## src/rtl/odd_parity_pkg.sv

```systemverilog
// ----------------------------------------------------------------------------
// odd_parity_pkg
// Shared definitions for the 9-bit odd-parity serial link (transmitter side
// and any receiver-side checker that recomputes parity).
//   state_e          : transmitter frame state
//   PARITY_W         : width of the parity field appended to each word
//   DEFAULT_DATA_W   : payload width of the standard link
//   FRAME_BITS       : serial bits per frame at the default payload width
//   frame_bits()     : serial bits per frame for an arbitrary payload width
// ----------------------------------------------------------------------------
package odd_parity_pkg;

  typedef enum logic [2:0] {
    IDLE   = 3'd0,
    START  = 3'd1,
    DATA   = 3'd2,
    PARITY = 3'd3,
    STOP   = 3'd4
  } state_e;

  localparam int PARITY_W       = 1;
  localparam int DEFAULT_DATA_W = 8;

  // start + payload + parity + stop
  localparam int FRAME_BITS = DEFAULT_DATA_W + 3;

  function automatic int frame_bits(input int data_w);
    return data_w + 3;
  endfunction

endpackage : odd_parity_pkg

```

## src/rtl/odd_parity_gen.sv

```systemverilog
// ----------------------------------------------------------------------------
// odd_parity_gen
// Combinational odd-parity generator. The produced bit makes the word
// {parity_out, data_in} carry an odd number of ones, so a receiver can feed
// the received payload through this same block and compare.
// Ports:
//   data_in    in   DATA_W    payload word
//   parity_out out  PARITY_W  odd-parity bit (1 when payload weight is even)
// ----------------------------------------------------------------------------
module odd_parity_gen
  import odd_parity_pkg::*;
#(
  parameter int DATA_W = 8
) (
  input  logic [DATA_W-1:0]   data_in,
  output logic [PARITY_W-1:0] parity_out
);

  // XNOR reduction: even payload weight -> 1, odd payload weight -> 0.
  assign parity_out = PARITY_W'(~^data_in);

endmodule : odd_parity_gen

```

## src/rtl/odd_parity_tx.sv

```systemverilog
// ----------------------------------------------------------------------------
// odd_parity_tx
// Serial odd-parity transmitter. Accepts a DATA_W-bit word on a valid/ready
// handshake and sends it LSB-first as: start(0), data bits, odd parity, stop(1).
// Every serial bit is held for CLKS_PER_BIT clock cycles. All outputs are
// registered, so tx_out only changes on bit-period boundaries.
// Ports:
//   clk        in   1       rising-edge clock
//   rst        in   1       synchronous active-high reset
//   data_in    in   DATA_W  payload word, sampled on accept
//   valid_in   in   1       data_in is valid
//   ready_out  out  1       a word can be accepted this cycle (IDLE only)
//   tx_out     out  1       serial line, idles high
//   parity_out out  1       parity of the last accepted word, held until the
//                           next accept
//   busy       out  1       a frame is in flight
// ----------------------------------------------------------------------------
module odd_parity_tx
  import odd_parity_pkg::*;
#(
  parameter int DATA_W       = 8,
  parameter int CLKS_PER_BIT = 4
) (
  input  logic              clk,
  input  logic              rst,
  input  logic [DATA_W-1:0] data_in,
  input  logic              valid_in,
  output logic              ready_out,
  output logic              tx_out,
  output logic              parity_out,
  output logic              busy
);

  // Counter widths never drop to zero, even for CLKS_PER_BIT=1 or DATA_W=1.
  localparam int CNT_W = (CLKS_PER_BIT > 1) ? $clog2(CLKS_PER_BIT) : 1;
  localparam int IDX_W = (DATA_W > 1) ? $clog2(DATA_W) : 1;

  localparam logic [CNT_W-1:0] CNT_LAST = CNT_W'(CLKS_PER_BIT - 1);
  localparam logic [IDX_W-1:0] IDX_LAST = IDX_W'(DATA_W - 1);

  state_e              state_q, state_d;
  logic [CNT_W-1:0]    cnt_q, cnt_d;
  logic [IDX_W-1:0]    idx_q, idx_d;
  logic [DATA_W-1:0]   shift_q, shift_d;
  logic                parity_q, parity_d;
  logic                tx_q, tx_d;
  logic                ready_q, ready_d;
  logic                busy_q, busy_d;

  logic [PARITY_W-1:0] gen_parity;
  logic [DATA_W-1:0]   shift_nxt;
  logic                accept;
  logic                bit_end;

  odd_parity_gen #(
    .DATA_W (DATA_W)
  ) u_parity_gen (
    .data_in    (data_in),
    .parity_out (gen_parity)
  );

  // ready_q is only high in IDLE, so this is the complete accept condition.
  assign accept    = valid_in && ready_q;
  assign bit_end   = (cnt_q == CNT_LAST);
  assign shift_nxt = shift_q >> 1;

  always_comb begin
    state_d  = state_q;
    cnt_d    = cnt_q;
    idx_d    = idx_q;
    shift_d  = shift_q;
    parity_d = parity_q;
    tx_d     = tx_q;
    ready_d  = ready_q;
    busy_d   = busy_q;

    // Bit-period timer: free-runs outside IDLE, wraps at the end of each bit.
    if (state_q == IDLE) begin
      cnt_d = '0;
    end else if (bit_end) begin
      cnt_d = '0;
    end else begin
      cnt_d = cnt_q + CNT_W'(1);
    end

    unique case (state_q)
      IDLE: begin
        if (accept) begin
          state_d  = START;
          shift_d  = data_in;
          parity_d = gen_parity[0];
          tx_d     = 1'b0;
          ready_d  = 1'b0;
          busy_d   = 1'b1;
        end
      end

      START: begin
        if (bit_end) begin
          state_d = DATA;
          idx_d   = '0;
          tx_d    = shift_q[0];
        end
      end

      DATA: begin
        if (bit_end) begin
          if (idx_q == IDX_LAST) begin
            state_d = PARITY;
            tx_d    = parity_q;
          end else begin
            // Present the next bit on the line as the register shifts, so
            // tx_out always tracks the LSB of the shifted word.
            idx_d   = idx_q + IDX_W'(1);
            shift_d = shift_nxt;
            tx_d    = shift_nxt[0];
          end
        end
      end

      PARITY: begin
        if (bit_end) begin
          state_d = STOP;
          tx_d    = 1'b1;
        end
      end

      STOP: begin
        if (bit_end) begin
          // ready rises on the edge that ends STOP; the following IDLE cycle
          // is the minimum inter-frame gap.
          state_d = IDLE;
          tx_d    = 1'b1;
          ready_d = 1'b1;
          busy_d  = 1'b0;
        end
      end

      default: begin
        state_d = IDLE;
        tx_d    = 1'b1;
        ready_d = 1'b1;
        busy_d  = 1'b0;
      end
    endcase
  end

  // Reset takes priority over everything, including a simultaneous accept.
  always_ff @(posedge clk) begin
    if (rst) begin
      state_q  <= IDLE;
      cnt_q    <= '0;
      idx_q    <= '0;
      shift_q  <= '0;
      parity_q <= 1'b0;
      tx_q     <= 1'b1;
      ready_q  <= 1'b1;
      busy_q   <= 1'b0;
    end else begin
      state_q  <= state_d;
      cnt_q    <= cnt_d;
      idx_q    <= idx_d;
      shift_q  <= shift_d;
      parity_q <= parity_d;
      tx_q     <= tx_d;
      ready_q  <= ready_d;
      busy_q   <= busy_d;
    end
  end

  assign ready_out  = ready_q;
  assign tx_out     = tx_q;
  assign parity_out = parity_q;
  assign busy       = busy_q;

endmodule : odd_parity_tx

```

## config.mk

```make
export PLATFORM = ihp-sg13g2
export DESIGN_NAME = odd_parity_tx
export DESIGN_NICKNAME = d
export VERILOG_FILES = /design/src/rtl/odd_parity_pkg.sv /design/src/rtl/odd_parity_gen.sv /design/src/rtl/odd_parity_tx.sv
export SDC_FILE = /design/constraint.sdc
export NUM_CORES = 1
export LEC_CHECK = 0
export ABC_AREA = 0
export BUFFER_PORTS_ARGS = -buffer_cell sg13g2_buf_2
export CAP_MARGIN = 5
export CORE_AREA = 22 22 85 88
export DETAILED_ROUTE_END_ITERATION = 6
export DIE_AREA = 0 0 107 110
export GPL_TIMING_DRIVEN = 0
export PLACE_DENSITY_LB_ADDON = 0.3
export SYNTH_ARGS = -nofsm -noshare
export SYNTH_HDL_FRONTEND = slang
export SYNTH_SLANG_ARGS = --single-unit
```

## constraint.sdc

```tcl
create_clock -name clk -period 2.98 [get_ports clk]
set_input_delay 0 -clock clk [delete_from_list [all_inputs] [get_ports clk]]
set_output_delay 0 -clock clk [all_outputs]
set_load 0.02 [all_outputs]
```

## Yosys cells after proc, flatten, opt, wreduce, memory -nomap -nowiden

Index checks and enable logic that the tools add are counted.
Widths: inputs -> output; s select.

| cells by class | value |
|---|---|
| order comparisons | 0 |
| shift operators | 0 |
| reductions and logical operators | 14 |
| eq/ne operators | 14 |
| divide/modulo/power cells | 0 |
| multiplexer cells | 24 |
| add/sub/neg operators | 2 |
| $mul | 0 |
| bitwise logic cells | 1 |

Operator list:

| cell | count |
|---|---|
| $mux 3 | 8 |
| $mux 8 | 3 |
| $pmux 8 s2 | 1 |
| $pmux 3 s5 | 1 |
| $ne 2x2->1 const B | 7 |
| $reduce_and 4->1 | 3 |
| $reduce_xnor 8->1 | 1 |
| $mux 1 | 7 |
| $eq 3x2->1 const B | 2 |
| $eq 3x3->1 const B | 2 |
| $pmux 1 s3 | 2 |
| $pmux 3 s2 | 1 |
| $reduce_and 6->1 | 1 |
| $reduce_or 3->1 | 2 |
| $pmux 1 s4 | 1 |
| $reduce_bool 2->1 | 2 |
| $add 3x1->3 const B | 1 |
| $eq 3x1->1 const B | 1 |
| $logic_not 3->1 | 1 |
| $reduce_and 3->1 | 1 |
| $add 2x1->2 const B | 1 |
| $eq 2x2->1 const B | 1 |
| $ne 2x1->1 const B | 1 |
| $reduce_and 2->1 | 1 |
| 3 further kinds | 3 |

| word-level totals | value |
|---|---|
| word-level logic and storage cells | 63 |
| input port bits | 11 |
| memory bits (writable) | 0 |
| latch bits | 0 |
| memory bits (read-only) | 0 |
| flip-flop bits (word level) | 20 |
| memories | 0 |

## Logic depth before layout (Yosys ltp)

Gate-level depths: netlist (run 1).

| depth | value |
|---|---|
| word-level depth | 4 |
| depth in mapped cells | 7 |
| mapped depth without buffers | 5 |

## Cells and area by module

From an unflattened synthesis (run 1), not the netlist that was laid out.

| second synthesis, totals | value |
|---|---|
| cell total of the unflattened synthesis | 128 |
| area, all modules | 2159.0 sq um |

Modules (own cells, without submodules):

| module | instances | sequential area each (sq um) | cells an instance | area each (sq um) |
|---|---|---|---|---|
| odd_parity_tx | 1 | 979.8 | 121 | 2057.4 |
| odd_parity_gen | 1 | 0.0 | 7 | 101.6 |

## Worst setup path after synthesis (run 1)

No wires, ideal clock.

| timing | value |
|---|---|
| kind | register -> register |
| start point | register ready_q, in the netlist ready_out |
| end point | register shift_q[1] |
| buffers on the path | 1 |
| path slack | 1.899 ns |
| cell stages (with the launch flop) | 7 |
| period minus slack after synthesis | 1.081 ns |
| setup time | 0.126 ns |
| required time | 2.854 ns |
| arrival | 0.955 ns |
| cells stage by stage | dfrbpq_1 > nand2_1 > nor4_2 > o21ai_1 > buf_4 > nor2b_1 > nor3_2 |

| between the ends | value |
|---|---|
| word-level cells in the longest chain between the ends | 3 |

RTL lines:

| what | line | text |
|---|---|---|
| start, declared | odd_parity_tx.sv:47 | `logic ready_q, ready_d;` |
| start signal, assigned | odd_parity_tx.sv:166 | `ready_q <= ready_d;` |
| $logic_and 1x1->1 | odd_parity_tx.sv:63 | `assign accept = valid_in && ready_q;` |
| $ne 2x2->1 (no source line) | - |  |
| $reduce_and 4->1 (no source line) | - |  |
| end signal, assigned | odd_parity_tx.sv:163 | `shift_q <= shift_d;` |
| end, declared | odd_parity_tx.sv:44 | `logic [DATA_W-1:0] shift_q, shift_d;` |

No other way between the ends.
A chain may end at the register's enable or synchronous reset.

## Worst setup path in the final report (run 1)

| timing | value |
|---|---|
| start point | register state_q[1] |
| end point | register shift_q[1] |

| between the ends | value |
|---|---|
| word-level cells in the longest chain between the ends | 3 |

RTL lines:

| what | line | text |
|---|---|---|
| start, declared | odd_parity_tx.sv:41 | `state_e state_q, state_d;` |
| start signal, assigned | odd_parity_tx.sv:160 | `state_q <= state_d;` |
| $eq 3x2->1 or $logic_not 3->1 (tied branches) | odd_parity_tx.sv:86 | `unique case (state_q)` |
| $ne 2x2->1 (no source line) or $reduce_bool 2->1 (tied branches) | - |  |
| $reduce_and 4->1 (no source line) | - |  |

Parallel ways exist; a longest one is shown, timed or not.

==> summary.txt, run 1 <==
Synthesis
  • Compound-Gate Fraction of Synth Area: 5.431%
  • Main synth FF type: dfrbpq_1
  • Post-synthesis mux area share: 6.903%
  • Synth Warn #: 1
  • Synth area leaders: dfrbpq_1 47%, mux2_1 6.9%, xnor2_1 6.9%, nor2_1 5.5%, nor2b_1 4.7%
  • Most common cell in the netlist: dfrbpq_1
  • Avg Inst Size Synth: 16.96 µm²
  • Post-synth top cells: 20 x dfrbpq_1, 16 x nor2_1, 11 x nor2b_1
  • Post-synthesis simple-gate area fraction: 27.61%
  • Netlist cell types: 27
  • Xor and xnor fraction of the mapped netlist area: 7.593%
  • Largest family of logic cells by synthesized area: simple AND/OR/NAND/NOR gates
  • Synth Register Bits: 20
  • Share of the yosys chip area belonging to registers: 46.59%
  • Post-synth top area share: 46.59%
  • Mapped Cells: 124
  • Cell taking the most area after synthesis: dfrbpq_1
  • Syn Std Cell Area: 2103 µm²

Drt
  • Starting DRT DRC Count: 59
  • WL Metal2: 2.024 mm
  • Routed WL: 3.451 mm
  • DR pass1 iterations: 4
  • WL Metal4: 77 µm
  • DR vias: 937
  • Top Metal Used: Metal4
  • DR WL Metal3: 1.348 mm
  • Via density: 5.577
  • Post-route ant nets: 0
  • DRC: 0
  • Avg WL per Cell: 20.54 µm

Floorplanning
  • Die outline height: 110 µm
  • Core box area: 4041 µm²
  • DIE AREA: 11770 µm²
  • Starting Density: 52.04%
  • # rows: 17
  • Tapcell count: 0
  • Die width: 107 µm
  • # IOs: 15

Timing
  • Worst hold margin: 19.35 ps
  • Slew of the pin with the lowest slew margin: 312.0 ps
  • Max Clock Freq: 629.7 MHz
  • Pins over their slew limit: 0
  • Pins over their fanout limit: 0
  • Final Hold Fails: 0
  • Final setup vio count: 0
  • Clk_skew: 6.217 ps
  • Total negative slack: 0 ps
  • RSZ-0062 raised after global routing: false
  • Final Cycle Share: 53.29%
  • Min cycle time layout: 1588 ps
  • Slew margin rel.: 87.56%

Pwr
  • Sw power: 0.09964 mW
  • Combinational Power Share: 13.5%
  • Int Power: 0.4502 mW
  • Clock share of power: 15.8%
  • Total power: 0.5499 mW
  • Pwr Density: 224.0 nW/µm²
  • Flop pwr share: 70.6%
  • Worst VDD drop: 1.436 mV
  • Switch share: 18.12%
  • Leakage: 108.2 nW

Global route
  • First-pass GRT wire length: 5.860 mm
  • Initial antenna violation count: 0
  • Vias in the first global route: 975
  • Grt total ovfl: 0
  • Gr usage total: 4.583%
  • Largest net degree at the start of global routing: 9

Clock network
  • # hold bufs at CTS: 0
  • Clk root buf: buf_2
  • Post-CTS sizing: 0
  • Max clock buf depth: 2
  • CTS tree: built
  • Num Clock Sinks: 20
  • Clock slew at reported path FFs: 60 ps
  • Post-CTS setup buffer count: 0
  • Clock latency on the worst-skew pair: 190 ps
  • TritonCTS Buffers: 5
  • Depth of the CTS H-tree: 2

Critical path
  • Reg-to-reg startpoint: state_q[1]
  • Critical path's slowest cell: nor4_2
  • Element type at the critical path end: flip-flop
  • CP peak stage delay: 320 ps
  • Worst EP required: 3040 ps
  • CP Class: flip-flop to flip-flop
  • Critical Path Source: state_q[1]
  • Most frequent CP cell: buf_1
  • Worst Reg-to-Reg Cells: 8
  • Element type at the critical path start: flip-flop
  • CP arrival: 1650 ps
  • Worst Path Buf+Inv: 4
  • CP cell instances: buf_8, buf_1, nor4_2, o21ai_1, buf_4, buf_1, nor2b_1, nor3_2
  • CP max FO: 8
  • Internal reg-to-reg setup slack: 1390 ps
  • Top delay family on crit path: simple AND/OR/NAND/NOR gates
  • Reg-to-Reg End: shift_q[1]

Layout
  • Fillers: 225
  • N_diodes: 0
  • Fin cells: 168
  • Post-route cell area: 2455 µm²
  • Fin nets: 181
  • Share of layout cells above drive strength 1: 16.07%
  • Area growth, synth to finish: 16.74%

Placed design
  • Port Buf Inserts: 13
  • Placed Area: 2410 µm²
  • Post-DP HPWL: 2.784 mm
  • Placed insts: 163
  • GP Congestion: 0.4816

Hold path
  • Worst Hold Path EP: shift_q[7]
  • Hold-critical path depth: 3
  • Worst hold start: data_in[7]
  • HP Class: primary input to flip-flop

Flow run
  • Max_cap viols: 0

Status
  • Status: completed
## tightest hold or removal path, cell delays in order
cell     delay (ps)
buf_2            70
a22oi_1          80
nor2_1           40
## placed cells by master (no fill, tap or decap), types with 2 or more instances in the layout
cell,n
and2_1,2
a21oi_1,6
nand2_1,8
buf_1,9
nand4_1,3
o21ai_1,3
nor2b_1,11
nand3_1,3
nor2_1,16
inv_1,3
nor3_2,3
dfrbpq_1,20
tiehi,20
buf_8,3
or2_1,2
mux2_1,8
a22oi_1,3
nor3_1,9
xnor2_1,10
buf_2,18
## layer usage
metal,track usage [%],up-vias
Metal1,-,505
Metal2,12.05,413
Metal3,6.847,19
Metal4,0,0
Metal5,0,-
## power groups by stage
stage                     clock, mW  sequential (mW)  combinational (mW)
after floorplan                   0            0.396              0.0482
after global placement            0            0.394              0.0690
after detailed placement          0            0.394              0.0740
after CTS                    0.0895            0.388              0.0748
after global routing          0.100            0.389              0.0828
final                        0.0870            0.388              0.0745
## state kept, by name, indices dropped and copies added, names as in the netlist
signal	flops
tx_out	1
busy	1
ready_out	1
idx_q	3
cnt_q	2
state_q	3
shift_q	8
parity_out	1
## stage by stage
step                setup WS (ps)  util, %
floorplan                    1899        -
global placement             1713    58.37
detailed placement           1408    59.63
CTS                          1386    60.75
global route                 1252    60.75
finish                       1392    60.75
## logic make-up after synthesis
group,after synthesis
simple gates,63
flops,20
compound gates,12
xor+xnor,11
buf+inv,9
mux,8
other cells,1
## cell type report
class / instances / area (µm²) / share of cell area (%)
plain buffers: 6 / 99.79 / 4.065
clock buffers: 5 / 45.36 / 1.848
inverters: 3 / 16.33 / 0.6652
multi-input cells: 94 / 999.7 / 40.72
flip-flops and latches: 20 / 979.8 / 39.91
tie cells: 20 / 145.2 / 5.913
repair buffers: 20 / 168.7 / 6.874
## how the worst max path moves through the flow
stage                 endpoint  slack (ps)  depth (start not counted)
floorplan           shift_q[1]        1900                          6
global placement    shift_q[1]        1710                          6
detailed placement  shift_q[2]        1410                          8
CTS                 shift_q[1]        1390                          8
global route        shift_q[0]        1250                          9
finish              shift_q[1]        1390                          8
(Power assumes the default switching activity.)
==> run 2, diff against run 1 <==
clock period = 1.58 ns   (was 2.98 ns; I/O delays follow)
==> summary.txt, run 2 (synthesized netlist as in run 1, its figures left out) <==
Critical path
  • CP arrival: 1520 ps (-130 ps)
  • Worst EP required: 1650 ps (-1390 ps)
  • Element type at the critical path end: flip-flop
  • CP max FO: 8 (unchanged)
  • CP Class: flip-flop to flip-flop
  • Element type at the critical path start: flip-flop

Drt
  • Via density: 5.596 (+0.34%)
  • Avg WL per Cell: 20.98 µm (+2.1%)
  • Routed WL: 3.588 mm (+4.0%)
  • DRC: 0 (unchanged)
  • DR vias: 957 (+2.1%)
  • Post-route ant nets: 0 (unchanged)
  • DR pass1 iterations: 4 (unchanged)
  • Starting DRT DRC Count: 73 (+24%)

Floorplanning
  • Tapcell count: 0 (unchanged)
  • # rows: 17 (unchanged)
  • DIE AREA: 11770 µm² (unchanged)
  • Starting Density: 52.04% (unchanged)
  • Die width: 107 µm (unchanged)
  • Core box area: 4041 µm² (unchanged)
  • # IOs: 15 (unchanged)
  • Die outline height: 110 µm (unchanged)

Pwr
  • Worst VDD drop: 2.797 mV (+95%)
  • Flop pwr share: 70.4% (-0.2 points)
  • Leakage: 106.7 nW (-1.4%)
  • Combinational Power Share: 14.0% (+0.5 points)
  • Pwr Density: 419.8 nW/µm² (+87%)
  • Clock share of power: 15.6% (-0.2 points)
  • Int Power: 0.8523 mW (+89%)
  • Switch share: 18.13% (about the same)
  • Sw power: 0.1887 mW (+89%)

Status
  • Status: completed

Global route
  • Gr usage total: 4.628% (+0.045 points)
  • Initial antenna violation count: 0 (unchanged)
  • Vias in the first global route: 978 (+0.31%)
  • First-pass GRT wire length: 5.896 mm (+0.61%)
  • Largest net degree at the start of global routing: 9 (unchanged)
  • Grt total ovfl: 0 (unchanged)

Timing
  • Final Cycle Share: 92.01% (+39 points)
  • Post-route setup slack: 126.2 ps (-1266 ps)
  • Pins over their fanout limit: 0 (unchanged)
  • Min cycle time layout: 1454 ps (-134.3 ps)
  • Max Clock Freq: 687.9 MHz (+9.2%)
  • Final Hold Fails: 0 (unchanged)
  • Slew margin rel.: 90.61% (+3.1 points)
  • Final setup vio count: 0 (unchanged)
  • Slew of the pin with the lowest slew margin: 235.5 ps (-76.53 ps)
  • Clk_skew: 5.909 ps (-0.3074 ps)
  • RSZ-0062 raised after global routing: false
  • Pins over their slew limit: 0 (unchanged)
  • Total negative slack: 0 ps (unchanged)

Hold path
  • HP Class: primary input to flip-flop

Placed design
  • Port Buf Inserts: 13 (unchanged)
  • Placed insts: 163 (unchanged)
  • Worst slack at placement: 8.200 ps (-1400 ps)
  • Post-DP HPWL: 2.784 mm (unchanged)
  • GP Congestion: 0.4816 (unchanged)

Clock network
  • Num Clock Sinks: 20 (unchanged)
  • Clk root buf: buf_2
  • Clock slew at reported path FFs: 60 ps (about the same)
  • # hold bufs at CTS: 0 (unchanged)
  • Clock latency on the worst-skew pair: 190 ps (about the same)
  • Depth of the CTS H-tree: 2 (unchanged)
  • CTS tree: built
  • TritonCTS Buffers: 5 (unchanged)
  • Max clock buf depth: 2 (unchanged)

Layout
  • Fin nets: 184 (+1.7%)
  • Area growth, synth to finish: 17.95%
  • Fin cells: 171 (+1.8%)
  • Commonest non-fill, non-tap cells in the layout: 20 x dfrbpq_1, 20 x tiehi, 20 x buf_2, 16 x nor2_1, 11 x nor2b_1
  • Share of layout cells above drive strength 1: 16.96% (+0.89 points)
  • Max reg flops: 8 (unchanged)
  • Most flops, register: shift_q
  • Biggest regs: shift_q: 8 flops, idx_q: 3 flops, state_q: 3 flops
  • N_diodes: 0 (unchanged)

Flow run
  • Max_cap viols: 0 (unchanged)
## run 2: final timing paths
path                            startpoint         end  slack (ps)  cells past startpoint
worst max-delay path            state_q[2]  shift_q[1]         130                      9
worst min-delay path            data_in[7]  shift_q[7]          20                      3
worst min register to register        busy        busy         310                      2
worst max register to register  state_q[2]  shift_q[1]         130                      9
## run 2: routing by layer
layer | GRT usage (%) | routed length, µm
Metal5 | 0 | 0
Metal4 | 0 | 102
Metal3 | 6.847 | 1389
Metal2 | 12.25 | 2096
## run 2: power groups by stage
| stage | Sequential, mW | Clock [mW] | Combinational, mW |
|---|---|---|---|
| 3_5_place_dp | 0.744 | 0 | 0.140 |
| 3_3_place_gp | 0.743 | 0 | 0.130 |
| 2_1_floorplan | 0.747 | 0 | 0.0908 |
| 4_1_cts | 0.732 | 0.169 | 0.143 |
| 5_1_grt | 0.734 | 0.189 | 0.161 |
| 6_report | 0.733 | 0.162 | 0.146 |
## run 2: cell type report
cell class              instances  area [µm²]
tie cells                      20       145.2
repair buffers                 23       194.1
clock buffers                   5       45.36
inverters                       3       16.33
multi-input cells              94       999.7
plain buffers                   6       99.79
flip-flops and latches         20       979.8
fillers                       224        1560
## run 2: what timing repair did
action / CTS / global route
pin swaps: 1 / 0
endpoints found under the setup margin: 2 / 6
resized for setup: 0 / 2
setup buffers: 1 / 2
## run 2: per-stage QoR
step                cell area [µm²]  util, %  power, mW  hold slack, ps
floorplan                      2241        -     0.8382           128.4
global placement               2359    58.37     0.8731           209.5
detailed placement             2410    59.63     0.8832           224.6
CTS                            2462    60.93      1.044           14.97
global route                   2480    61.38      1.084           10.16
finish                         2480    61.38      1.041           20.29
## run 2: worst max-delay path: stages (launching register included)
cell      delay, ps
dfrbpq_1        210
buf_8            90
buf_1           150
nor2b_1         110
nand4_1         170
o21ai_1         130
buf_4           160
buf_2           120
nor2b_1         140
nor3_2           50
==> run 3, diff against run 2 <==
ABC_AREA = 1   (was 0)
CORE_AREA = default   (was 22 22 85 88)
CORE_MARGIN = 22   (was default)
CORE_UTILIZATION = 56   (was default)
DIE_AREA = default   (was 0 0 107 110)
==> summary.txt, run 3 <==
Clock network
  • Post-CTS sizing: 0 (unchanged)
  • Num Clock Sinks: 20 (unchanged)
  • CTS tree: built
  • Clk root buf: buf_2
  • Max clock buf depth: 2 (unchanged)
  • TritonCTS Buffers: 5 (unchanged)
  • Clock slew at reported path FFs: 60 ps (about the same)
  • Clock latency on the worst-skew pair: 190 ps (about the same)
  • Depth of the CTS H-tree: 2 (unchanged)

Synthesis
  • Compound-Gate Fraction of Synth Area: 9.685% (+4.3 points)
  • Syn Std Cell Area: 2192 µm² (+4.2%)
  • Avg Inst Size Synth: 13.45 µm² (-21%)
  • Cell taking the most area after synthesis: dfrbpq_1
  • Mapped Cells: 163 (+31%)
  • Synth Warn #: 1 (unchanged)
  • Main synth FF type: dfrbpq_1
  • Post-synth top cells: 29 x nand2_1, 23 x nor2_1, 20 x dfrbpq_1, 20 x inv_1, 16 x a21oi_1
  • Netlist cell types: 21 (-22%)
  • Largest family of logic cells by synthesized area: simple AND/OR/NAND/NOR gates
  • Post-synthesis mux area share: 0% (-6.9 points)
  • Xor and xnor fraction of the mapped netlist area: 4.636% (-3.0 points)
  • Post-synthesis simple-gate area fraction: 33.61% (+6.0 points)
  • Synth Register Bits: 20 (unchanged)
  • Most common cell in the netlist: nand2_1
  • Share of the yosys chip area belonging to registers: 44.70% (-1.9 points)
  • Synth area leaders: dfrbpq_1 45%, nand2_1 9.6%, nor2_1 7.6%, a21oi_1 6.6%, inv_1 5.0%
  • Post-synth top area share: 44.70% (-1.9 points)

Critical path
  • CP Class: flip-flop to flip-flop
  • Worst EP required: 1650 ps (about the same)
  • Element type at the critical path start: flip-flop
  • CP max FO: 8 (unchanged)
  • Element type at the critical path end: flip-flop
  • CP arrival: 1510 ps (about the same)

Layout
  • Most flops, register: shift_q
  • Most common cell after layout, fill and taps aside: nand2_1
  • Area growth, synth to finish: 16.23%
  • Max reg flops: 8 (unchanged)
  • Fillers: 194 (-13%)
  • Post-route cell area: 2547 µm² (+2.7%)
  • Commonest non-fill, non-tap cells in the layout: 29 x nand2_1, 23 x nor2_1, 20 x inv_1, 20 x dfrbpq_1, 20 x tiehi
  • Fin nets: 219 (+19%)
  • Share of layout cells above drive strength 1: 16.99% (+0.031 points)
  • Biggest regs: shift_q: 8 flops, idx_q: 3 flops, state_q: 3 flops
  • N_diodes: 0 (unchanged)

Global route
  • Gr usage total: 4.534% (-0.094 points)
  • First-pass GRT wire length: 5.544 mm (-6.0%)
  • Initial antenna violation count: 0 (unchanged)
  • Vias in the first global route: 1004 (+2.7%)
  • Grt total ovfl: 0 (unchanged)
  • Largest net degree at the start of global routing: 9 (unchanged)

Drt
  • Post-route ant nets: 0 (unchanged)
  • DR vias: 1043 (+9.0%)
  • DRC: 0 (unchanged)
  • Routed WL: 3.404 mm (-5.1%)
  • Starting DRT DRC Count: 70 (-4.1%)
  • Avg WL per Cell: 16.52 µm (-21%)
  • Via density: 5.063 (-9.5%)
  • DR pass1 iterations: 4 (unchanged)

Timing
  • Max Clock Freq: 691.1 MHz (+0.48%)
  • Min cycle time layout: 1447 ps (-6.902 ps)
  • Clk_skew: 7.088 ps (+1.179 ps)
  • Worst hold margin: 7.448 ps (-12.85 ps)
  • Final Cycle Share: 91.57% (-0.44 points)
  • Final Hold Fails: 0 (unchanged)
  • Pins over their slew limit: 0 (unchanged)
  • Total negative slack: 0 ps (unchanged)
  • Slew of the pin with the lowest slew margin: 196.1 ps (-39.43 ps)
  • RSZ-0062 raised after global routing: false
  • Pins over their fanout limit: 0 (unchanged)
  • Final setup vio count: 0 (unchanged)
  • Slew margin rel.: 92.18% (+1.6 points)

Floorplanning
  • Tapcell count: 0 (unchanged)
  • Die width: 106.6 µm (-0.41%)
  • # rows: 16 (-1)
  • Core box area: 3774 µm² (-6.6%)
  • Die outline height: 106.6 µm (-3.1%)
  • DIE AREA: 11360 µm² (-3.5%)
  • # IOs: 15 (unchanged)
  • Starting Density: 58.08% (+6.0 points)

Pwr
  • Worst VDD drop: 4.835 mV (+73%)
  • Pwr Density: 696.3 nW/µm² (+66%)
  • Leakage: 88.81 nW (-17%)
  • Total power: 1.774 mW (+70%)

Hold path
  • HP Class: primary input to flip-flop

Placed design
  • Placed Area: 2486 µm² (+3.2%)
  • Port Buf Inserts: 14 (+1)
  • Post-DP HPWL: 2.698 mm (-3.1%)
  • GP Congestion: 0.5083 (+5.5%)

Flow run
  • Max_cap viols: 0 (unchanged)

Status
  • Status: completed
-- run 3: worst paths after layout --
kind	start	end	slack, ps	cells after the start
worst min-delay path	data_in[7]	shift_q[7]	7	3
worst max-delay path	state_q[0]	shift_q[7]	130	9
worst min register to register	cnt_q[0]	cnt_q[0]	270	1
worst max register to register	state_q[0]	shift_q[7]	130	9
-- run 3: cell families after synthesis --
logic type	count (synthesis)
AO/OA/AOI/OAI	23
other	1
buffers and inverters	24
AND/OR/NAND/NOR	88
XOR/XNOR	7
flip-flops	20
-- run 3: cell type report --
type / instances / area (µm²) / share of cell area [%]
clock buffers: 5 / 45.36 / 1.781
multi-input cells: 118 / 1051 / 41.24
flip-flops and latches: 20 / 979.8 / 38.46
inverters: 21 / 116.1 / 4.558
plain buffers: 3 / 38.10 / 1.496
tie cells: 20 / 145.2 / 5.698
repair buffers: 19 / 172.4 / 6.766
-- run 3: stage by stage --
stage	cells	util, %	setup WS, ps
2_1_floorplan	182	-	573.4
3_3_place_gp	196	65.10	417.1
3_5_place_dp	200	65.87	158.1
4_1_cts	206	67.50	137.6
5_1_grt	206	67.50	23.37
6_report	206	67.50	133.1
-- run 3: metal layers --
| layer | share of wire [%] | routed length [µm] | global-route usage (%) | vias to the layer above |
|---|---|---|---|---|
| Metal5 | 0 | 0 | 0 | - |
| Metal4 | 2.1 | 70 | 0 | 0 |
| Metal3 | 44 | 1487 | 7.014 | 18 |
| Metal2 | 54 | 1845 | 11.77 | 439 |
| Metal1 | - | - | - | 586 |
-- run 3: critical path, cell delays in order (launching register included) --
cell      delay, ps
dfrbpq_1        230
nor2_2          140
nand2_2          80
buf_1           170
nor2_2          110
nand2b_2        160
buf_8           100
buf_1           180
nand2_1          90
a21oi_1          70
-- run 3: what timing repair did --
| item | CTS | global route |
|---|---|---|
| endpoints found under the hold margin | 2 | 0 |
| hold buffers | 1 | 0 |
| setup buffers | 0 | 0 |
-- run 3: power by group --
| part | internal [mW] | switching [mW] |
|---|---|---|
| Sequential | 0.886 | 0.0540 |
| Combinational | 0.271 | 0.400 |
| Clock | 0.0629 | 0.101 |
